This design was run with a modified .lib file in place of the original IHP SG13G2 PDK's. Gate delays, capacitances and power were changed (see the excerpt below), so these are not the results of the original IHP SG13G2. The PDK's .lef, .gds and wire RC files are unchanged.

`src/rtl/dmem_access_ctrl_if.sv`:
```
// Request/response bundle between one requester (load/store unit or debug port)
// and the data-memory access controller.
interface dmem_access_ctrl_if #(
  parameter int ADDR_W = 32
) ();
  logic              req_valid;
  logic              req_ready;
  logic              we;
  logic [2:0]        funct3;
  logic [ADDR_W-1:0] addr;
  logic [31:0]       wdata;
  logic              rsp_valid;
  logic [31:0]       rsp_rdata;
  logic              rsp_err;

  modport master (
    output req_valid, we, funct3, addr, wdata,
    input  req_ready, rsp_valid, rsp_rdata, rsp_err
  );

  modport slave (
    input  req_valid, we, funct3, addr, wdata,
    output req_ready, rsp_valid, rsp_rdata, rsp_err
  );
endinterface

```
`src/rtl/dmem_access_ctrl.sv`:
```
// Two-port round-robin sequencer in front of a word-only registered-read data memory;
// performs RV32I sub-word loads and sb/sh via read-modify-write.
module dmem_access_ctrl #(
  parameter int DMEM_BYTES = 128,
  parameter int ADDR_W     = 32
) (
  input  logic        clk,
  input  logic        reset,
  dmem_access_ctrl_if.slave p0,
  dmem_access_ctrl_if.slave p1,
  output logic        mem_we_o,
  output logic [31:0] mem_addr_o,
  output logic [31:0] mem_wdata_o,
  input  logic [31:0] mem_rdata_i
);

  typedef enum logic [2:0] {S_IDLE, S_READ, S_CAPTURE, S_WRITE, S_RESP} state_e;

  state_e            state_q;
  logic              last_grant_q;
  logic              gnt_q;
  logic              we_q;
  logic [2:0]        f3_q;
  logic [ADDR_W-1:0] addr_q;
  logic [31:0]       wdata_q;
  logic              mem_we_q;
  logic [31:0]       mem_addr_q;
  logic [31:0]       mem_wdata_q;
  logic [1:0]        rsp_valid_q;
  logic              rsp_err_q;
  logic [31:0]       rdata_q;

  logic              gnt_d;
  logic              accept;
  logic              sel_we;
  logic [2:0]        sel_f3;
  logic [ADDR_W-1:0] sel_addr;
  logic [31:0]       sel_wdata;
  logic              sel_err;

  function automatic logic req_error(input logic we, input logic [2:0] f3,
                                     input logic [ADDR_W-1:0] addr);
    logic legal;
    logic misaligned;
    logic out_of_range;
    case (f3)
      3'b000, 3'b001, 3'b010: legal = 1'b1;
      3'b100, 3'b101:         legal = ~we;
      default:                legal = 1'b0;
    endcase
    misaligned   = ((f3[1:0] == 2'b01) && addr[0]) ||
                   ((f3[1:0] == 2'b10) && (addr[1:0] != 2'b00));
    out_of_range = (addr >= ADDR_W'(DMEM_BYTES));
    return ~legal | misaligned | out_of_range;
  endfunction

  function automatic logic [31:0] word_addr(input logic [ADDR_W-1:0] addr);
    return 32'({addr[ADDR_W-1:2], 2'b00});
  endfunction

  function automatic logic [31:0] load_extract(input logic [2:0] f3, input logic [1:0] off,
                                               input logic [31:0] word);
    logic [7:0]  b;
    logic [15:0] h;
    b = word[{off, 3'b000} +: 8];
    h = off[1] ? word[31:16] : word[15:0];
    case (f3)
      3'b000:  return {{24{b[7]}}, b};
      3'b001:  return {{16{h[15]}}, h};
      3'b100:  return {24'd0, b};
      3'b101:  return {16'd0, h};
      default: return word;
    endcase
  endfunction

  function automatic logic [31:0] store_merge(input logic [2:0] f3, input logic [1:0] off,
                                              input logic [31:0] word, input logic [31:0] wd);
    logic [31:0] m;
    m = word;
    if (f3[1:0] == 2'b00)      m[{off, 3'b000} +: 8]     = wd[7:0];
    else if (f3[1:0] == 2'b01) m[{off[1], 4'b0000} +: 16] = wd[15:0];
    else                       m = wd;
    return m;
  endfunction

  // Both valid -> the port that did not win last; a lone valid port always wins.
  always_comb begin
    gnt_d     = p1.req_valid & (~p0.req_valid | ~last_grant_q);
    accept    = (state_q == S_IDLE) & (p0.req_valid | p1.req_valid);
    sel_we    = gnt_d ? p1.we     : p0.we;
    sel_f3    = gnt_d ? p1.funct3 : p0.funct3;
    sel_addr  = gnt_d ? p1.addr   : p0.addr;
    sel_wdata = gnt_d ? p1.wdata  : p0.wdata;
    sel_err   = req_error(sel_we, sel_f3, sel_addr);
  end

  assign p0.req_ready = accept & ~gnt_d;
  assign p1.req_ready = accept &  gnt_d;

  always_ff @(posedge clk) begin
    if (reset) begin
      state_q      <= S_IDLE;
      last_grant_q <= 1'b1;
      gnt_q        <= 1'b0;
      mem_we_q     <= 1'b0;
      mem_addr_q   <= '0;
      mem_wdata_q  <= '0;
      rsp_valid_q  <= '0;
    end else begin
      mem_we_q    <= 1'b0;
      rsp_valid_q <= '0;
      case (state_q)
        S_IDLE: if (accept) begin
          gnt_q        <= gnt_d;
          last_grant_q <= gnt_d;
          we_q         <= sel_we;
          f3_q         <= sel_f3;
          addr_q       <= sel_addr;
          wdata_q      <= sel_wdata;
          if (sel_err) begin
            rsp_valid_q <= {gnt_d, ~gnt_d};
            rsp_err_q   <= 1'b1;
            rdata_q     <= '0;
            state_q     <= S_RESP;
          end else if (sel_we && sel_f3[1:0] == 2'b10) begin
            mem_we_q    <= 1'b1;
            mem_addr_q  <= word_addr(sel_addr);
            mem_wdata_q <= sel_wdata;
            state_q     <= S_WRITE;
          end else begin
            mem_addr_q <= word_addr(sel_addr);
            state_q    <= S_READ;
          end
        end
        S_READ: state_q <= S_CAPTURE;
        S_CAPTURE: begin
          if (we_q) begin
            mem_we_q    <= 1'b1;
            mem_wdata_q <= store_merge(f3_q, addr_q[1:0], mem_rdata_i, wdata_q);
            state_q     <= S_WRITE;
          end else begin
            rdata_q     <= load_extract(f3_q, addr_q[1:0], mem_rdata_i);
            rsp_err_q   <= 1'b0;
            rsp_valid_q <= {gnt_q, ~gnt_q};
            state_q     <= S_RESP;
          end
        end
        S_WRITE: begin
          rdata_q     <= '0;
          rsp_err_q   <= 1'b0;
          rsp_valid_q <= {gnt_q, ~gnt_q};
          state_q     <= S_RESP;
        end
        S_RESP:  state_q <= S_IDLE;
        default: state_q <= S_IDLE;
      endcase
    end
  end

  // Response payload is gated so the idle port always presents zeros.
  assign p0.rsp_valid = rsp_valid_q[0];
  assign p0.rsp_rdata = rsp_valid_q[0] ? rdata_q : 32'd0;
  assign p0.rsp_err   = rsp_valid_q[0] & rsp_err_q;
  assign p1.rsp_valid = rsp_valid_q[1];
  assign p1.rsp_rdata = rsp_valid_q[1] ? rdata_q : 32'd0;
  assign p1.rsp_err   = rsp_valid_q[1] & rsp_err_q;

  assign mem_we_o    = mem_we_q;
  assign mem_addr_o  = mem_addr_q;
  assign mem_wdata_o = mem_wdata_q;

endmodule

```
`src/flat_wrapper.sv`:
```
// flat-port wrapper written by rule: the top's interface ports become plain ports
module dmem_access_ctrl_flat 
#(
  parameter int DMEM_BYTES = 128,
  parameter int ADDR_W     = 32
)
  (clk, reset, mem_we_o, mem_addr_o, mem_wdata_o, mem_rdata_i, p0_req_valid, p0_we, p0_funct3, p0_addr, p0_wdata, p0_req_ready, p0_rsp_valid, p0_rsp_rdata, p0_rsp_err, p1_req_valid, p1_we, p1_funct3, p1_addr, p1_wdata, p1_req_ready, p1_rsp_valid, p1_rsp_rdata, p1_rsp_err);
  dmem_access_ctrl_if #(.ADDR_W(ADDR_W)) p0_i ();
  dmem_access_ctrl_if #(.ADDR_W(ADDR_W)) p1_i ();
  input  logic clk;
  input  logic reset;
  output logic mem_we_o;
  output logic [31:0] mem_addr_o;
  output logic [31:0] mem_wdata_o;
  input  logic [31:0] mem_rdata_i;
  input wire logic [$bits(p0_i.req_valid)-1:0] p0_req_valid;
  input wire logic [$bits(p0_i.we)-1:0] p0_we;
  input wire logic [$bits(p0_i.funct3)-1:0] p0_funct3;
  input wire logic [$bits(p0_i.addr)-1:0] p0_addr;
  input wire logic [$bits(p0_i.wdata)-1:0] p0_wdata;
  output wire logic [$bits(p0_i.req_ready)-1:0] p0_req_ready;
  output wire logic [$bits(p0_i.rsp_valid)-1:0] p0_rsp_valid;
  output wire logic [$bits(p0_i.rsp_rdata)-1:0] p0_rsp_rdata;
  output wire logic [$bits(p0_i.rsp_err)-1:0] p0_rsp_err;
  input wire logic [$bits(p1_i.req_valid)-1:0] p1_req_valid;
  input wire logic [$bits(p1_i.we)-1:0] p1_we;
  input wire logic [$bits(p1_i.funct3)-1:0] p1_funct3;
  input wire logic [$bits(p1_i.addr)-1:0] p1_addr;
  input wire logic [$bits(p1_i.wdata)-1:0] p1_wdata;
  output wire logic [$bits(p1_i.req_ready)-1:0] p1_req_ready;
  output wire logic [$bits(p1_i.rsp_valid)-1:0] p1_rsp_valid;
  output wire logic [$bits(p1_i.rsp_rdata)-1:0] p1_rsp_rdata;
  output wire logic [$bits(p1_i.rsp_err)-1:0] p1_rsp_err;
  assign p0_i.req_valid = p0_req_valid;
  assign p0_i.we = p0_we;
  assign p0_i.funct3 = p0_funct3;
  assign p0_i.addr = p0_addr;
  assign p0_i.wdata = p0_wdata;
  assign p0_req_ready = p0_i.req_ready;
  assign p0_rsp_valid = p0_i.rsp_valid;
  assign p0_rsp_rdata = p0_i.rsp_rdata;
  assign p0_rsp_err = p0_i.rsp_err;
  assign p1_i.req_valid = p1_req_valid;
  assign p1_i.we = p1_we;
  assign p1_i.funct3 = p1_funct3;
  assign p1_i.addr = p1_addr;
  assign p1_i.wdata = p1_wdata;
  assign p1_req_ready = p1_i.req_ready;
  assign p1_rsp_valid = p1_i.rsp_valid;
  assign p1_rsp_rdata = p1_i.rsp_rdata;
  assign p1_rsp_err = p1_i.rsp_err;
  dmem_access_ctrl #(.DMEM_BYTES(DMEM_BYTES), .ADDR_W(ADDR_W)) u_core (.clk(clk), .reset(reset), .p0(p0_i), .p1(p1_i), .mem_we_o(mem_we_o), .mem_addr_o(mem_addr_o), .mem_wdata_o(mem_wdata_o), .mem_rdata_i(mem_rdata_i));
endmodule
```
`config.mk`:
```
export PLATFORM = ihp-sg13g2
export DESIGN_NAME = dmem_access_ctrl_flat
export DESIGN_NICKNAME = d
export VERILOG_FILES = /design/src/rtl/dmem_access_ctrl_if.sv /design/src/rtl/dmem_access_ctrl.sv /design/src/flat_wrapper.sv
export SDC_FILE = /design/constraint.sdc
export NUM_CORES = 1
export LEC_CHECK = 0
export ABC_AREA = 1
export ABC_CLOCK_PERIOD_IN_PS = 2100
export BUFFER_PORTS_ARGS = -buffer_cell sg13g2_buf_4
export CAP_MARGIN = 0
export CORE_MARGIN = 17
export CORE_UTILIZATION = 54
export CTS_CLUSTER_SIZE = 8
export DETAILED_ROUTE_END_ITERATION = 10
export LIB_FILES = /design/modified/sg13g2_stdcell_typ_1p20V_25C.lib
export PLACE_DENSITY = 0.83
export RECOVER_POWER = 25
export SLEW_MARGIN = 20
export SYNTH_ARGS = -nofsm -noshare
export SYNTH_HDL_FRONTEND = slang
export SYNTH_SLANG_ARGS = --single-unit
```
`constraint.sdc`:
```
create_clock -name clk -period 2.1 [get_ports clk]
set_input_delay 0.525 -clock clk [delete_from_list [all_inputs] [get_ports clk]]
set_output_delay 0.525 -clock clk [all_outputs]
set_load 0.05 [all_outputs]
```
`ihp-sg13g2_excerpts/config.mk`:
```
# Some lines of ihp-sg13g2/config.mk
# The design's config.mk overrides what is set with ?=.
export DONT_USE_CELLS += \
sg13g2_lgcp_1 \
sg13g2_sighold \
sg13g2_slgcp_1 \
sg13g2_dfrbp_2
export IO_PLACER_V ?= Metal2
export IO_PLACER_H ?= Metal3
export MIN_ROUTING_LAYER    ?= Metal2
export MAX_ROUTING_LAYER    ?= Metal5
```
`ihp-sg13g2_excerpts/tech.lef`:
```
# Some lines of ihp-sg13g2/lef/sg13g2_tech.lef
LAYER Metal1
  TYPE ROUTING ;
  DIRECTION HORIZONTAL ;
  PITCH 0.42 ;
  WIDTH 0.16 ;
END Metal1
LAYER Metal2
  TYPE ROUTING ;
  DIRECTION VERTICAL ;
  PITCH 0.48 ;
  WIDTH 0.20 ;
END Metal2
LAYER Metal3
  TYPE ROUTING ;
  DIRECTION HORIZONTAL ;
  PITCH 0.42 ;
  WIDTH 0.20 ;
END Metal3
LAYER Metal4
  TYPE ROUTING ;
  DIRECTION VERTICAL ;
  PITCH 0.48 ;
  WIDTH 0.20 ;
END Metal4
LAYER Metal5
  TYPE ROUTING ;
  DIRECTION HORIZONTAL ;
  PITCH 0.42 ;
  WIDTH 0.20 ;
END Metal5
# Some lines of ihp-sg13g2/lef/sg13g2_stdcell.lef
SITE CoreSite
  CLASS CORE ;
  SIZE 0.48 BY 3.78 ;
END CoreSite
```
`ihp-sg13g2_excerpts/setRC.tcl`:
```
# Some lines of ihp-sg13g2/setRC.tcl
# kohm/um and pF/um, for estimates until the routed wires are extracted.
set_layer_rc -layer Metal2 -resistance 2.53519E-03 -capacitance 1.69121E-04
set_layer_rc -layer Metal3 -resistance 1.54329E-03 -capacitance 1.82832E-04
set_layer_rc -layer Metal4 -resistance 6.31424E-04 -capacitance 1.66454E-04
set_layer_rc -layer Metal5 -resistance 6.84051E-04 -capacitance 8.57431E-05
set_wire_rc -signal -resistance 2.07259E-03 -capacitance 1.73072E-04
set_wire_rc -clock -resistance 2.48603E-03 -capacitance 1.44812E-04
```
`ihp-sg13g2_excerpts/modified/cells.lib`:
```
/* Modified .lib (not the original IHP SG13G2 values) */
/* Excerpt of the modified library that the flow read. It holds, for a selection of cell families,
   the type with the most total area after synthesis (run 1). Some cells of the worst setup path
   after synthesis (run 1) are included. Delay tables are given for some arcs of that path, cut to
   the rows and columns near its slews and loads. Further tables are examples, with their first few
   index points only. Everything else is left out. */
/* /design/modified/sg13g2_stdcell_typ_1p20V_25C.lib (modified) */
library (sg13g2_stdcell_typ_1p20V_25C) {
  delay_model : table_lookup;
  capacitive_load_unit (1,pf);
  leakage_power_unit : "1pW";
  time_unit : "1ns";
  voltage_unit : "1V";
  nom_voltage : 1.2;
  power_lut_template (POWER_7x7ds1) {
    variable_1 : input_transition_time;
    variable_2 : total_output_net_capacitance;
  }
  lu_table_template (TIMING_DELAY_7x7ds1) {
    variable_1 : input_net_transition;
    variable_2 : total_output_net_capacitance;
  }
  power_lut_template (passive_POWER_7x1ds1) {
    variable_1 : input_transition_time;
  }
  cell (sg13g2_a21oi_1) {
    area : 9.072;
    cell_leakage_power : 259.863;
    pin (Y) {
      direction : "output";
      function : "!((A1*A2)+B1)";
      timing () {
        related_pin : "A1";
        timing_sense : negative_unate;
        timing_type : combinational;
        cell_rise (TIMING_DELAY_7x7ds1) {
          index_1 ("0.0186, 0.0966, 0.174");
          index_2 ("0.001, 0.0234");
          values ( \
            "0.064267, 0.244823", \
            "0.0995275, 0.289292", \
            "0.118829, 0.326679" \
          );
        }
      }
    }
    pin (A1) {
      direction : "input";
      capacitance : 0.00337559;
      rise_capacitance : 0.00334423;
      fall_capacitance : 0.00340695;
    }
    pin (A2) {
      direction : "input";
      capacitance : 0.00341543;
      rise_capacitance : 0.00346732;
      fall_capacitance : 0.00336354;
    }
    pin (B1) {
      direction : "input";
      capacitance : 0.00322368;
      rise_capacitance : 0.00330266;
      fall_capacitance : 0.00314472;
    }
  }
  cell (sg13g2_and2_1) {
    area : 9.072;
    cell_leakage_power : 158.251;
    pin (X) {
      direction : "output";
      function : "(A*B)";
      timing () {
        related_pin : "A";
        timing_sense : positive_unate;
        timing_type : combinational;
        cell_rise (TIMING_DELAY_7x7ds1) {
          index_1 ("0.0186, 0.0966");
          index_2 ("0.001, 0.0234");
          values ( \
            "0.0556899, 0.113469", \
            "0.0827292, 0.141326" \
          );
        }
      }
    }
    pin (A) {
      direction : "input";
      capacitance : 0.00320363;
      rise_capacitance : 0.00320591;
      fall_capacitance : 0.00320133;
    }
    pin (B) {
      direction : "input";
      capacitance : 0.00319551;
      rise_capacitance : 0.00326277;
      fall_capacitance : 0.00312825;
    }
  }
  cell (sg13g2_buf_1) {
    area : 7.2576;
    cell_leakage_power : 220.634;
    pin (X) {
      direction : "output";
      function : "A";
      timing () {
        related_pin : "A";
        timing_sense : positive_unate;
        timing_type : combinational;
        cell_fall (TIMING_DELAY_7x7ds1) {
          index_1 ("0.0186, 0.0966");
          index_2 ("0.0234, 0.039, 0.0648");
          values ( \
            "0.0992597, 0.131352, 0.184155", \
            "0.130765, 0.162918, 0.215763" \
          );
        }
      }
    }
    pin (A) {
      direction : "input";
      capacitance : 0.00248973;
      rise_capacitance : 0.002522;
      fall_capacitance : 0.00245746;
    }
  }
  cell (sg13g2_buf_8) {
    area : 23.5872;
    pin (X) {
      direction : "output";
      function : "A";
      timing () {
        related_pin : "A";
        timing_sense : positive_unate;
        timing_type : combinational;
        cell_rise (TIMING_DELAY_7x7ds1) {
          index_1 ("0.0186, 0.0966");
          index_2 ("0.001, 0.1872");
          values ( \
            "0.0514008, 0.118414", \
            "0.0861842, 0.154279" \
          );
        }
        cell_fall (TIMING_DELAY_7x7ds1) {
          index_1 ("0.0186, 0.0966, 0.174");
          index_2 ("0.001, 0.1872, 0.312");
          values ( \
            "0.0579975, 0.118297, 0.151158", \
            "0.0921822, 0.153595, 0.186511", \
            "0.114942, 0.178346, 0.211275" \
          );
        }
      }
    }
    pin (A) {
      direction : "input";
      capacitance : 0.00942236;
      rise_capacitance : 0.00957974;
      fall_capacitance : 0.00926499;
    }
  }
  cell (sg13g2_dfrbpq_1) {
    area : 48.9888;
    cell_leakage_power : 622.83;
    pin (Q) {
      direction : "output";
      function : "IQ";
      timing () {
        related_pin : "CLK";
        timing_sense : non_unate;
        timing_type : rising_edge;
        cell_rise (TIMING_DELAY_7x7ds1) {
          index_1 ("0.0186, 0.0966, 0.174");
          index_2 ("0.001, 0.0234");
          values ( \
            "0.132865, 0.188323", \
            "0.164801, 0.220747", \
            "0.186619, 0.242462" \
          );
        }
      }
    }
    pin (CLK) {
      direction : "input";
      capacitance : 0.00288047;
      rise_capacitance : 0.00308812;
      fall_capacitance : 0.0026382;
      internal_power () {
        rise_power (passive_POWER_7x1ds1) {
          index_1 ("0.0186, 0.0966, 0.174");
          values ( \
            "0.00883744, 0.0085284, 0.00854952" \
          );
        }
      }
    }
    pin (D) {
      direction : "input";
      capacitance : 0.0014764;
      rise_capacitance : 0.00146591;
      fall_capacitance : 0.00148691;
    }
    pin (RESET_B) {
      direction : "input";
      capacitance : 0.00529013;
      rise_capacitance : 0.00530045;
      fall_capacitance : 0.00528152;
    }
    ff (IQ,IQN) {
      clear : "RESET_B'";
      clocked_on : "CLK";
      next_state : "D";
    }
  }
  cell (sg13g2_inv_1) {
    area : 5.4432;
    cell_leakage_power : 115.926;
    pin (Y) {
      direction : "output";
      function : "!(A)";
      timing () {
        related_pin : "A";
        timing_sense : negative_unate;
        timing_type : combinational;
        cell_rise (TIMING_DELAY_7x7ds1) {
          index_1 ("0.0186, 0.0966, 0.174");
          index_2 ("0.001, 0.0234, 0.039");
          values ( \
            "0.01748, 0.0721624, 0.108916", \
            "0.0338584, 0.108272, 0.146491", \
            "0.0420404, 0.136876, 0.179551" \
          );
        }
      }
    }
    pin (A) {
      direction : "input";
      capacitance : 0.00278143;
      rise_capacitance : 0.00283162;
      fall_capacitance : 0.00273124;
    }
  }
  cell (sg13g2_mux2_1) {
    area : 18.144;
    cell_leakage_power : 283.29;
    pin (X) {
      direction : "output";
      function : "(!S*A0)+(S*A1)";
      timing () {
        related_pin : "A0";
        timing_sense : positive_unate;
        timing_type : combinational;
        cell_rise (TIMING_DELAY_7x7ds1) {
          index_1 ("0.0186, 0.0966");
          index_2 ("0.001, 0.0234");
          values ( \
            "0.074652, 0.141382", \
            "0.108209, 0.175254" \
          );
        }
      }
    }
    pin (A0) {
      direction : "input";
      capacitance : 0.00364252;
      rise_capacitance : 0.00369814;
      fall_capacitance : 0.00358688;
    }
    pin (A1) {
      direction : "input";
      capacitance : 0.00377884;
      rise_capacitance : 0.00383424;
      fall_capacitance : 0.00372344;
    }
    pin (S) {
      direction : "input";
      capacitance : 0.00661591;
      rise_capacitance : 0.00667653;
      fall_capacitance : 0.00655528;
    }
  }
  cell (sg13g2_nand2_1) {
    area : 7.2576;
    cell_leakage_power : 186.865;
    pin (Y) {
      direction : "output";
      function : "!(A*B)";
      internal_power () {
        related_pin : "B";
        rise_power (POWER_7x7ds1) {
          index_1 ("0.0186, 0.0966");
          index_2 ("0.001, 0.0234");
          values ( \
            "0.00143861, 0.00154742", \
            "0.00132611, 0.00144703" \
          );
        }
      }
    }
    pin (A) {
      direction : "input";
      capacitance : 0.00305909;
      rise_capacitance : 0.0031033;
      fall_capacitance : 0.00301487;
    }
    pin (B) {
      direction : "input";
      capacitance : 0.00315681;
      rise_capacitance : 0.00328179;
      fall_capacitance : 0.00303181;
    }
  }
  cell (sg13g2_nand2_2) {
    area : 10.8864;
    pin (Y) {
      direction : "output";
      function : "!(A*B)";
      timing () {
        related_pin : "A";
        timing_sense : negative_unate;
        timing_type : combinational;
        cell_fall (TIMING_DELAY_7x7ds1) {
          index_1 ("0.0186, 0.0966");
          index_2 ("0.001, 0.0468");
          values ( \
            "0.0302573, 0.140051", \
            "0.053044, 0.185175" \
          );
        }
      }
    }
    pin (A) {
      direction : "input";
      capacitance : 0.00592712;
      rise_capacitance : 0.00602527;
      fall_capacitance : 0.00582897;
    }
    pin (B) {
      direction : "input";
      capacitance : 0.00605592;
      rise_capacitance : 0.00630945;
      fall_capacitance : 0.00580239;
    }
  }
  cell (sg13g2_nor2_1) {
    area : 7.2576;
    cell_leakage_power : 102.825;
    pin (Y) {
      direction : "output";
      function : "!(A+B)";
      timing () {
        related_pin : "A";
        timing_sense : negative_unate;
        timing_type : combinational;
        cell_rise (TIMING_DELAY_7x7ds1) {
          index_1 ("0.0966, 0.174, 0.3294");
          index_2 ("0.0234, 0.039, 0.0648");
          values ( \
            "0.210161, 0.302945, 0.456191", \
            "0.238132, 0.332099, 0.485445", \
            "0.287333, 0.387909, 0.544737" \
          );
        }
      }
      internal_power () {
        related_pin : "B";
        rise_power (POWER_7x7ds1) {
          index_1 ("0.0186, 0.0966, 0.174");
          index_2 ("0.001, 0.0234, 0.039");
          values ( \
            "0.00259791, 0.00308382, 0.00308673", \
            "0.00250089, 0.00278923, 0.00283054", \
            "0.0026801, 0.00276351, 0.00278565" \
          );
        }
      }
    }
    pin (A) {
      direction : "input";
      capacitance : 0.00294946;
      rise_capacitance : 0.00292181;
      fall_capacitance : 0.0029771;
    }
    pin (B) {
      direction : "input";
      capacitance : 0.00283149;
      rise_capacitance : 0.00290299;
      fall_capacitance : 0.00275998;
    }
  }
  cell (sg13g2_o21ai_1) {
    area : 9.072;
    cell_leakage_power : 155.767;
    pin (Y) {
      direction : "output";
      function : "!((A1+A2)*B1)";
      timing () {
        related_pin : "A1";
        timing_sense : negative_unate;
        timing_type : combinational;
        cell_rise (TIMING_DELAY_7x7ds1) {
          index_1 ("0.0186, 0.0966");
          index_2 ("0.001, 0.0234");
          values ( \
            "0.0828835, 0.277297", \
            "0.118232, 0.31748" \
          );
        }
      }
    }
    pin (A1) {
      direction : "input";
      capacitance : 0.00374242;
      rise_capacitance : 0.00384524;
      fall_capacitance : 0.0036396;
    }
    pin (A2) {
      direction : "input";
      capacitance : 0.00370807;
      rise_capacitance : 0.00391557;
      fall_capacitance : 0.00350056;
    }
    pin (B1) {
      direction : "input";
      capacitance : 0.00356269;
      rise_capacitance : 0.00366258;
      fall_capacitance : 0.0034628;
    }
  }
  cell (sg13g2_tiehi) {
    area : 7.2576;
    cell_leakage_power : 126.003;
    pin (L_HI) {
      direction : "output";
      function : "1";
    }
  }
}
```
Results with the modified .lib:
# [After elaboration in Yosys (flattened, before gate mapping)]
# Index checks and enable logic that the tools add are counted.
[totals] regBits=141 latchBits=0 ram_bits=0 mem_bits_ro=0 input_bits=172 out_inout_bits=135 word_cells=116 n_memories=0
[op_classes] addsub=2 multipliers=0 div=0 magnitude_cmp=1 n_eq_ne=19 shift=5 mux=40 bitwise=18 reduce_logical=18
[op_table] cell="2-to-1 mux 32 bit" n=13
[op_table] cell="one-hot mux 32 bit (4 select lines)" n=1
[op_table] cell="one-hot mux 32 bit (3 select lines)" n=1
[op_table] cell="bitwise mux 32 bit" n=2
[op_table] cell="one-hot mux 32 bit (2 select lines)" n=1
[op_table] cell="greater-or-equal comparator 32 x 8 -> 1 bit, second input constant" n=1
[op_table] cell="variable shift 16 x 7 -> 32 bit, first input constant" n=1
[op_table] cell="variable shift 8 x 7 -> 32 bit, first input constant" n=1
[op_table] cell="variable part select 16 x 7 -> 32 bit" n=1
[op_table] cell="variable part select 32 x 6 -> 8 bit" n=1
[op_table] cell="variable part select 8 x 7 -> 32 bit" n=1
[op_table] cell="2-to-1 mux 16 bit" n=1
[op_table] cell="negator 5 -> 7 bit" n=2
[op_table] cell="equality test 3 bit, second input constant" n=4
[op_table] cell="2-to-1 mux 3 bit" n=4
[op_table] cell="one-hot mux 3 bit (4 select lines)" n=1
[op_table] cell="AND reduction 5 bit" n=2
[op_table] cell="equality test 3 x 1 -> 1 bit, second input constant" n=3
[op_table] cell="equality test 3 x 2 -> 1 bit, second input constant" n=3
[op_table] cell="logical NOT 3 bit" n=3
[op_table] cell="2-to-1 mux 1 bit" n=8
[op_table] cell="2-to-1 mux 2 bit" n=4
[op_table] cell="inverter 1 bit" n=8
[op_table] cell="AND 1 bit" n=6
[op_table] cell="other kinds (17)" n=30

# [Depth between registers and ports, before layout]
# Gate-level depths: netlist (run 1).
[depth] ltp_word=13 mapped_depth=21 depth_no_buf=16

# [Least setup slack after synthesis (run 1)]
# No wires, ideal clock.
[synth_timing] path_kind="in2out" from="input port p0_req_valid" to="output port p1_req_ready" arrival_time_ns=1.585 required_ns=1.575 path_slack_ns=-0.010 cell_stages=8 path_buffers=5 cell_sequence="nand2_2 -> buf_8 -> nand2_2 -> buf_8 -> buf_8 -> buf_2 -> buf_1 -> nor2_1"
[synth_via] elab_chain_cells=4 elab_cells_between_ends=6 cone_classes="bitwise (6)"
[synth_rtl] element="from (decl)" line_no="flat_wrapper.sv:16" text="input wire logic [$bits(p0_i.req_valid)-1:0] p0_req_valid;"
[synth_rtl] element="inverter 1 bit" line_no="dmem_access_ctrl.sv:88" text="gnt_d = p1.req_valid & (~p0.req_valid | ~last_grant_q);"
[synth_rtl] element="OR 1 bit" line_no="dmem_access_ctrl.sv:88"
[synth_rtl] element="AND 1 bit" line_no="dmem_access_ctrl.sv:88"
[synth_rtl] element="AND 1 bit *" line_no="dmem_access_ctrl.sv:98" text="assign p1.req_ready = accept & gnt_d;"
[synth_rtl] element="to (decl)" line_no="flat_wrapper.sv:30" text="output wire logic [$bits(p1_i.req_ready)-1:0] p1_req_ready;"
# Every way passes the cells marked *; elsewhere a longest branch is shown, timed or not.

# [Worst setup path in the final report (run 1)]
[layout_timing] from="register u_core.state_q[2]" to="output port p0_req_ready"
[layout_via] elab_chain_cells=3
[layout_rtl] element="from (decl)" line_no="dmem_access_ctrl.sv:19" text="state_e state_q;"
[layout_rtl] element="from (signal assigned)" line_no="dmem_access_ctrl.sv:102" text="state_q <= S_IDLE;"
[layout_rtl] element="from (signal assigned)" line_no="dmem_access_ctrl.sv:124" text="state_q <= S_RESP;"
[layout_rtl] element="from (signal assigned)" line_no="dmem_access_ctrl.sv:129" text="state_q <= S_WRITE;"
[layout_rtl] element="logical NOT 3 bit" line_no="dmem_access_ctrl.sv:89" text="accept = (state_q == S_IDLE) & (p0.req_valid | p1.req_valid);"
[layout_rtl] element="AND 1 bit" line_no="dmem_access_ctrl.sv:89"
[layout_rtl] element="AND 1 bit" line_no="dmem_access_ctrl.sv:97" text="assign p0.req_ready = accept & ~gnt_d;"
[layout_rtl] element="to (decl)" line_no="flat_wrapper.sv:21" text="output wire logic [$bits(p0_i.req_ready)-1:0] p0_req_ready;"
# No other way between the ends.

# [The excerpt's cells in the synthesized netlist (run 1)]
[synth_cell_usage] lib_cell="dfrbpq_1" n=141 area_um2=6907.4
[synth_cell_usage] lib_cell="nor2_1" n=219 area_um2=1589.4
[synth_cell_usage] lib_cell="nand2_1" n=178 area_um2=1291.9
[synth_cell_usage] lib_cell="mux2_1" n=57 area_um2=1034.2
[synth_cell_usage] lib_cell="inv_1" n=129 area_um2=702.2
[synth_cell_usage] lib_cell="a21oi_1" n=54 area_um2=489.9
[synth_cell_usage] lib_cell="o21ai_1" n=47 area_um2=426.4
[synth_cell_usage] lib_cell="nand2_2" n=34 area_um2=370.1
[synth_cell_usage] lib_cell="buf_1" n=46 area_um2=333.8
[synth_cell_usage] lib_cell="buf_8" n=14 area_um2=330.2
[synth_cell_usage] lib_cell="and2_1" n=9 area_um2=81.6
[synth_cell_usage] lib_cell="tiehi" n=1 area_um2=7.3
[synth_cell_usage] lib_cell="types not in the excerpt (18)" n=270 area_um2=2701.8
[synth_cell_usage] lib_cell="total" n=1199 area_um2=16266.3

# [Worst setup path after synthesis (run 1), arc by arc]
# No wires, ideal clock.
[synth_launch] path_kind="in2out" input_arrival_ns=0.5250
[synth_arcs] lib_cell="nand2_2" arc="B to Y" edges="fall to rise" input_transition_ns=0.0000 load_cap_pF=0.0096 arc_delay_ns=0.0330 t_out_ns=0.5580
[synth_arcs] lib_cell="buf_8" arc="A to X" edges="rise to rise" input_transition_ns=0.0345 load_cap_pF=0.0342 arc_delay_ns=0.0705 t_out_ns=0.6285
[synth_arcs] lib_cell="nand2_2" arc="A to Y" edges="rise to fall" input_transition_ns=0.0286 load_cap_pF=0.0093 arc_delay_ns=0.0535 t_out_ns=0.6820
[synth_arcs] lib_cell="buf_8" arc="A to X" edges="fall to fall" input_transition_ns=0.0452 load_cap_pF=0.0645 arc_delay_ns=0.0904 t_out_ns=0.7724
[synth_arcs] lib_cell="buf_8" arc="A to X" edges="fall to fall" input_transition_ns=0.0369 load_cap_pF=0.0363 arc_delay_ns=0.0775 t_out_ns=0.8499
[synth_arcs] lib_cell="buf_2" arc="A to X" edges="fall to fall" input_transition_ns=0.0273 load_cap_pF=0.0574 arc_delay_ns=0.1275 t_out_ns=0.9774
[synth_arcs] lib_cell="buf_1" arc="A to X" edges="fall to fall" input_transition_ns=0.0898 load_cap_pF=0.0443 arc_delay_ns=0.1710 t_out_ns=1.1484
[synth_arcs] lib_cell="nor2_1" arc="A to Y" edges="fall to rise" input_transition_ns=0.1310 load_cap_pF=0.0592 arc_delay_ns=0.4362 t_out_ns=1.5846
[synth_capture] arrival_time_ns=1.5846 required_ns=1.5750 path_slack_ns=-0.0096

Results with the modified .lib:
==> summary.txt, run 1 <==
STA
  • Worst Hold Slack: around 230 ps
  • Least-Margin Pin Slew: 373.0 ps
  • Max-Slew Margin vs Limit: about 85%
  • Slew Limit Fails: 0
  • Final min period: between 1500 and 2000 ps
  • RSZ-0062 raised after global routing: false
  • Final TNS setup: 0 ps
  • Max Freq: around 520 MHz
  • Max-fanout violation count: 1
  • Clock skew: 7.889 ps
  • Endpoints failing setup: 0
  • Final hold vios: 0
  • Period Utilization, post-route: 92.38%

Floorplanning
  • Die area: about 0.043 sq mm
  • Effective utilization at floorplan: 55.19%
  • Num ports: 307
  • N_taps: 0
  • Die W: slightly above 200 um
  • Die H: 207.6 um
  • Core footprint: 0.02947 sq mm
  • Row count: 45

Placed design
  • Post-DP HPWL: 35690 um
  • IO buf count: 304
  • Placed Area: 0.02225 sq mm
  • Gpl congestion: 0.6202

Worst setup path
  • Worst Path Arrival: 1420 ps
  • Setup CP Type: flop to output pin
  • R2R depth: 17
  • CP endpoint kind: output pin
  • Delay-heaviest family, CP: buffers and inverters
  • CP max stage delay: 170 ps
  • Crit path buf inv count: 4
  • Critical Path RT: 1570 ps
  • Crit path cell chain: nor2_2, inv_1, nor2_1, inv_1, a21oi_2, inv_1, nor2_1, buf_4
  • Crit-path slowest cell: dfrbpq_1
  • Startpoint Class: flop
  • CP max FO: 5
  • Worst path depth: 8
  • CP most frequent cell: inv_1

Route
  • Via count: between 9000 and 10000
  • Vias per cell: 5.305
  • Iteration-0 DRC Markers: between 700 and 800
  • Routed Antenna Nets: 0
  • DRC: 0
  • Wirelength, routed: 43370 um
  • WL/cell: 24.35 um
  • DRT Pass-1 Iters: 5

Min path
  • Hold WC Path Type: flop to flop
  • WHS Path Cells: 2

Global route
  • Initial antenna violation count: 0
  • Pin count of the biggest net entering global routing: 17
  • GRT Metal4 Usage: 0.5344%
  • GRT Max-Usage Layer: Metal2
  • Metal3 Use GR: 20.72%
  • Overall Global Routing Usage: roughly an eighth
  • Global-route wire length before repair: 65380 um
  • Vias in the first global route: 9500
  • Grt Metal2 use: about 33%
  • Total grt overflow: 0

CTS
  • Clock Tree Buf Depth: 3
  • Clock-pin slew on the worst setup and hold paths: 20 ps
  • Root buf cell: buf_8
  • TritonCTS Sinks: 141
  • CTS buffer count: 49
  • Worst-skew pair later-pin latency: 350 ps
  • Post-CTS sizing: 1
  • CTS hold repair buffers: 0
  • Setup Buffers After CTS: 0
  • TritonCTS clock tree: done
  • CTS H-tree depth: 5

Layout
  • Area of the multi-input gates: 0.007713 sq mm
  • Fill count: 1316
  • Final net count: roughly 1900
  • Antenna Cells: 0
  • Post-route cell area: 0.02340 sq mm
  • Register area: 0.006907 sq mm
  • Fraction of layout cells with a size suffix above 1: between 20% and 30%
  • Area growth syn-to-layout: 43.85%

Flow run
  • MaxCap Viol Count: 0

Logic synthesis
  • Area leader, netlist: dfrbpq_1
  • Ys Warns: 1
  • Prevailing post-synth register cell: dfrbpq_1
  • Yosys top cell area share: ~42%
  • Syn Std Cell Area: 0.01627 sq mm
  • Syn Area/Cell: around 14 sq um
  • Area contributors post-synth: dfrbpq_1, nor2_1, nand2_1
  • Yosys cell types: 30
  • Synth Register Bits: approximately 140
  • Syn Inst Count: between 1000 and 1500
  • Register area share after synthesis: a little over two fifths

Run status
  • Outcome: finished, violations left
  • Failing checks: max-fanout violations

Pwr
  • P_leak: 1076 nW
  • Peak VDD IR: 6411 uV
  • P per Cell Area: roughly 360 mW/mm^2
==> power breakdown <==
part	switching (mW)	internal, mW	total [mW]
registers	0.122	3.17	3.29
logic	0.817	0.662	1.48
clock network	1.04	2.68	3.72
total	1.98	6.52	8.50
==> area by class of cell <==
type	instances	area share (%)
clock buffer	62	6.931
timing repair buffer	459	22.97
tie	143	4.435
sequential	141	29.52
multi-input combinational	843	32.96
inverter	133	3.187
==> cells in the mapped netlist (17+ instances only) <==
| cell | instances |
|---|---|
| a22oi_1 | 43 |
| nor2_2 | 17 |
| nand2_1 | 178 |
| buf_1 | 46 |
| inv_1 | 129 |
| o21ai_1 | 47 |
| mux2_1 | 57 |
| nand2b_1 | 25 |
| nand2_2 | 34 |
| dfrbpq_1 | 141 |
| nand3_1 | 56 |
| nor2_1 | 219 |
| a21oi_1 | 54 |
| nor2b_1 | 48 |
| nor3_1 | 29 |
==> per-layer routing <==
| layer | part of all wire [%] | wire length, um | up-vias |
|---|---|---|---|
| Metal1 | - | - | 4954 |
| Metal2 | 51 | 22330 | 4203 |
| Metal3 | 44 | 19040 | 287 |
| Metal4 | 4.5 | 1951 | 4 |
| Metal5 | 0.12 | 52 | - |
==> stage by stage <==
step | cells | power, mW | util [%] | worst slack, ps
floorplan | 1340 | 4.201 | - | 156.4
global placement | 1719 | 4.719 | 75.49 | -18.28
detailed placement | 1719 | 4.754 | 75.49 | -42.18
CTS | 1781 | 8.487 | 81.00 | 75.55
global route | 1781 | 8.778 | 79.40 | 47.32
finish | 1781 | 8.496 | 79.40 | 160.0
==> kinds of logic (layout without fill, tap and decap cells) <==
group / Yosys count / after routing / synth area share, %
AO/OA/AOI/OAI: 151 / 151 / 9.125
multiplexers: 57 / 57 / 6.358
other: 2 / 143 / 0.08923
flip-flops: 141 / 141 / 42.46
buffers and inverters: 213 / 654 / 10.12
AND/OR/NAND/NOR: 635 / 635 / 31.85
==> placed cells by master (no fill, tap or decap) <==
master      n
nor2_2     19
nor3_1     29
a21oi_1    53
nand2b_1   25
o21ai_1    47
tielo       2
buf_1     190
buf_8      47
nor2b_1    48
and2_1      9
inv_2       2
inv_4       1
dfrbpq_1  141
a21oi_2     2
nand3_1    56
nand2_2    34
nand2_1   178
buf_16     17
nor2b_2     2
inv_1     129
buf_4     242
a22oi_1    43
inv_8       1
buf_2      25
nand3b_1    3
and3_1      1
a221oi_1    6
nand4_1    14
tiehi     141
nor2_1    217
mux2_1     57
==> worst reg2reg max path, delay by kind of cell (launching register included) <==
family | cells | stage delay (ps)
and+or+nand+nor | 12 | 870
buffers and inverters | 5 | 620
DFF | 1 | 160
==> state kept, by name, indices dropped and copies added, names as in the netlist, 2 cells and up <==
name	count
u_core.mem_wdata_o	32
u_core.rdata_q	32
u_core.state_q	3
u_core.f3_q	3
u_core.rsp_valid_q	2
u_core.mem_addr_o	30
u_core.addr_q	2
u_core.wdata_q	32
==> final timing paths <==
path                    startpoint                    end  slack (ps)
max reg2reg    u_core.last_grant_q  u_core.mem_addr_o[24]         360
min reg2reg  u_core.mem_addr_o[16]  u_core.mem_addr_o[16]         230
max              u_core.state_q[2]           p0_req_ready         160
min          u_core.mem_addr_o[16]  u_core.mem_addr_o[16]         230
No activity file was read; power rests on OpenSTA's default activity.
==> run 2: changes to the inputs <==
- ABC_CLOCK_PERIOD_IN_PS: 2100 -> 2300
- CELL_PAD_IN_SITES_DETAIL_PLACEMENT: default -> 0
- CELL_PAD_IN_SITES_GLOBAL_PLACEMENT: default -> 1
- CORE_UTILIZATION: 54 -> 43
- PLACE_DENSITY: 0.83 -> default
- PLACE_DENSITY_LB_ADDON: default -> 0.1
- SLEW_MARGIN: 20 -> default
- clock period: 2.1 -> 2.3 ns (I/O delays scaled with it)
Results with the modified .lib:
==> run 2 against run 1 <==
The flow still finishes with violations (max-fanout violations); cell count fell by 1.5%; sequential power down 8.8%; non-clock buffer count is 26 lower; die area grew 21%; critical endpoint is now p1_req_ready; highest routed layer unchanged.
==> summary.txt, run 2 (synthesis gave the netlist of run 1 again) <==
Worst setup path
  • Critical Path RT: 1730 ps (+160 ps)
  • CP endpoint kind: output pin
  • Setup CP Type: primary input to output pin
  • Worst Path Arrival: 1610 ps (+190 ps)
  • Startpoint Class: primary input
  • CP max FO: 8 (+3)

STA
  • Least-Margin Pin Slew: 342.0 ps (-30.98 ps)
  • Max-Slew Margin vs Limit: 86.36% (+1.2 points)
  • Endpoints failing setup: 0 (unchanged)
  • RSZ-0062 raised after global routing: false
  • Final TNS setup: 0 ps (unchanged)
  • Max-fanout violation count: 1 (unchanged)
  • Max Freq: 458.0 MHz
  • PnR worst setup slack: 116.5 ps (-43.47 ps)
  • Final hold vios: 0 (unchanged)
  • Period Utilization, post-route: 94.93%
  • Clock skew: 8.326 ps (+0.4378 ps)
  • Slew Limit Fails: 0 (unchanged)
  • Final min period: approximately 2200 ps

Global route
  • Global-route wire length before repair: 65940 um (+0.86%)
  • Overall Global Routing Usage: 11.12% (-2.1 points)
  • Total grt overflow: 0 (unchanged)
  • Initial antenna violation count: 0 (unchanged)
  • Pin count of the biggest net entering global routing: 17 (unchanged)
  • Vias in the first global route: 9390 (-1.2%)

Route
  • Vias per cell: 5.123 (-3.4%)
  • Via count: 8991 (-4.8%)
  • Metal4 routed WL: 1266 um (-35%)
  • Routed Antenna Nets: 0 (unchanged)
  • Wirelength, routed: 44180 um (+1.9%)
  • Metal2 Wirelength: 21770 um (-2.5%)
  • Routed wl Metal3: 21130 um (+11%)
  • Iteration-0 DRC Markers: 432 (-41%)
  • WL/cell: 25.17 um (+3.4%)
  • DRT Pass-1 Iters: 4 (-1)
  • DRC: 0 (unchanged)

Min path
  • Hold WC Path Type: flop to flop

Pwr
  • Peak VDD IR: 14760 uV (+130%)
  • P per Cell Area: 334.8 mW/mm^2 (-7.8%)
  • P_leak: 2031 nW (+89%)

Layout
  • Antenna Cells: 0 (unchanged)
  • Finished Layout Cells: 1755 (-1.5%)
  • Fill count: 2019 (+53%)
  • Final net count: 1916 (-1.3%)
  • Area growth syn-to-layout: 42.05%
  • Final core utilization: 63.05% (-16 points)
  • Most common cell after layout, fill and taps aside: buf_4
  • Fraction of layout cells with a size suffix above 1: 21.82% (-0.19 points)
  • Most frequent cells in the layout: buf_4, nor2_1, nand2_1

Placed design
  • Gpl congestion: 0.6175 (-0.44%)
  • Post-DP HPWL: 37410 um (+4.8%)
  • IO buf count: 304 (unchanged)
  • Pre-CTS setup slack: 25.39 ps (+67.57 ps)
  • Dpl cells: 1693 (-1.5%)

Run status
  • Outcome: finished, violations left
  • Failing checks: max-fanout violations

Floorplanning
  • Effective utilization at floorplan: 44.39% (-11 points)
  • N_taps: 0 (unchanged)
  • Row count: 50 (+11%)
  • Die area: 0.05221 sq mm (+21%)
  • Die W: 228.5 um (+10%)
  • Die H: 228.5 um (+10%)
  • Core footprint: 0.03665 sq mm (+24%)
  • Num ports: 307 (unchanged)

CTS
  • Root buf cell: buf_8
  • Post-CTS sizing: 0 (-1)
  • Setup Buffers After CTS: 0 (unchanged)
  • CTS buffer count: 49 (unchanged)
  • TritonCTS Sinks: 141 (unchanged)
  • CTS H-tree depth: 5 (unchanged)
  • CTS hold repair buffers: 0 (unchanged)
  • Clock Tree Buf Depth: 3 (unchanged)
  • TritonCTS clock tree: done
  • Clock-pin slew on the worst setup and hold paths: 20 ps (about the same)
  • Worst-skew pair later-pin latency: 350 ps (about the same)

Flow run
  • MaxCap Viol Count: 0 (unchanged)
[run 2: cell types whose count changed in the layout (fill, tap and decap cells not counted)]
cell / change
buf_1: -21
buf_8: -3
nor2_1: +2
nor2_2: -2
a21oi_1: +1
a21oi_2: -1
buf_16: -1
buf_2: -1
nand2_1: +1
nand2_2: -1
[run 2: path summary, 6_finish.rpt]
| check | start | endpoint | slack, ps | cells past startpoint |
|---|---|---|---|---|
| min reg2reg | u_core.mem_addr_o[14] | u_core.mem_addr_o[14] | 230 | 2 |
| max reg2reg | u_core.last_grant_q | u_core.rdata_q[29] | 430 | 20 |
| max | p0_req_valid | p1_req_ready | 120 | 6 |
| min | u_core.mem_addr_o[14] | u_core.mem_addr_o[14] | 230 | 2 |
[run 2: critical path, cell delays in order]
cell and delay, ps:
buf_4 60, nand2_2 50, nand2_1 190, buf_1 270, nor2_1 270, buf_4 190
[run 2: area by class of cell]
class	instances	area, sq um	share of cell area, %
Timing Repair Buffer	433	5098	22.06
Clock buffer	62	1622	7.019
Sequential cell	141	6907	29.89
Inverter	133	745.7	3.227
Multi-Input combinational cell	843	7697	33.31
Tie cell	143	1038	4.491
[run 2: through the flow]
stage	area, sq um	hold WS [ps]	power, mW
floorplan	17290	258.3	3.835
global placement	21970	230.0	4.318
detailed placement	21970	232.6	4.334
CTS	23590	239.1	7.759
global route	23110	245.6	8.020
finish	23110	232.0	7.736
[run 2: report_power, final]
| group | internal (mW) | switching (mW) |
|---|---|---|
| Sequential | 2.89 | 0.110 |
| Clock | 2.45 | 0.960 |
| Combinational | 0.588 | 0.732 |
| Total | 5.93 | 1.80 |
[run 2: metal layers]
layer	up-vias	global-route usage [%]	share of wire, %
Metal4	2	0.1087	2.9
Metal3	191	18.95	48
Metal1	4894	-	-
Metal5	-	0	0.027
Metal2	3904	26.08	49
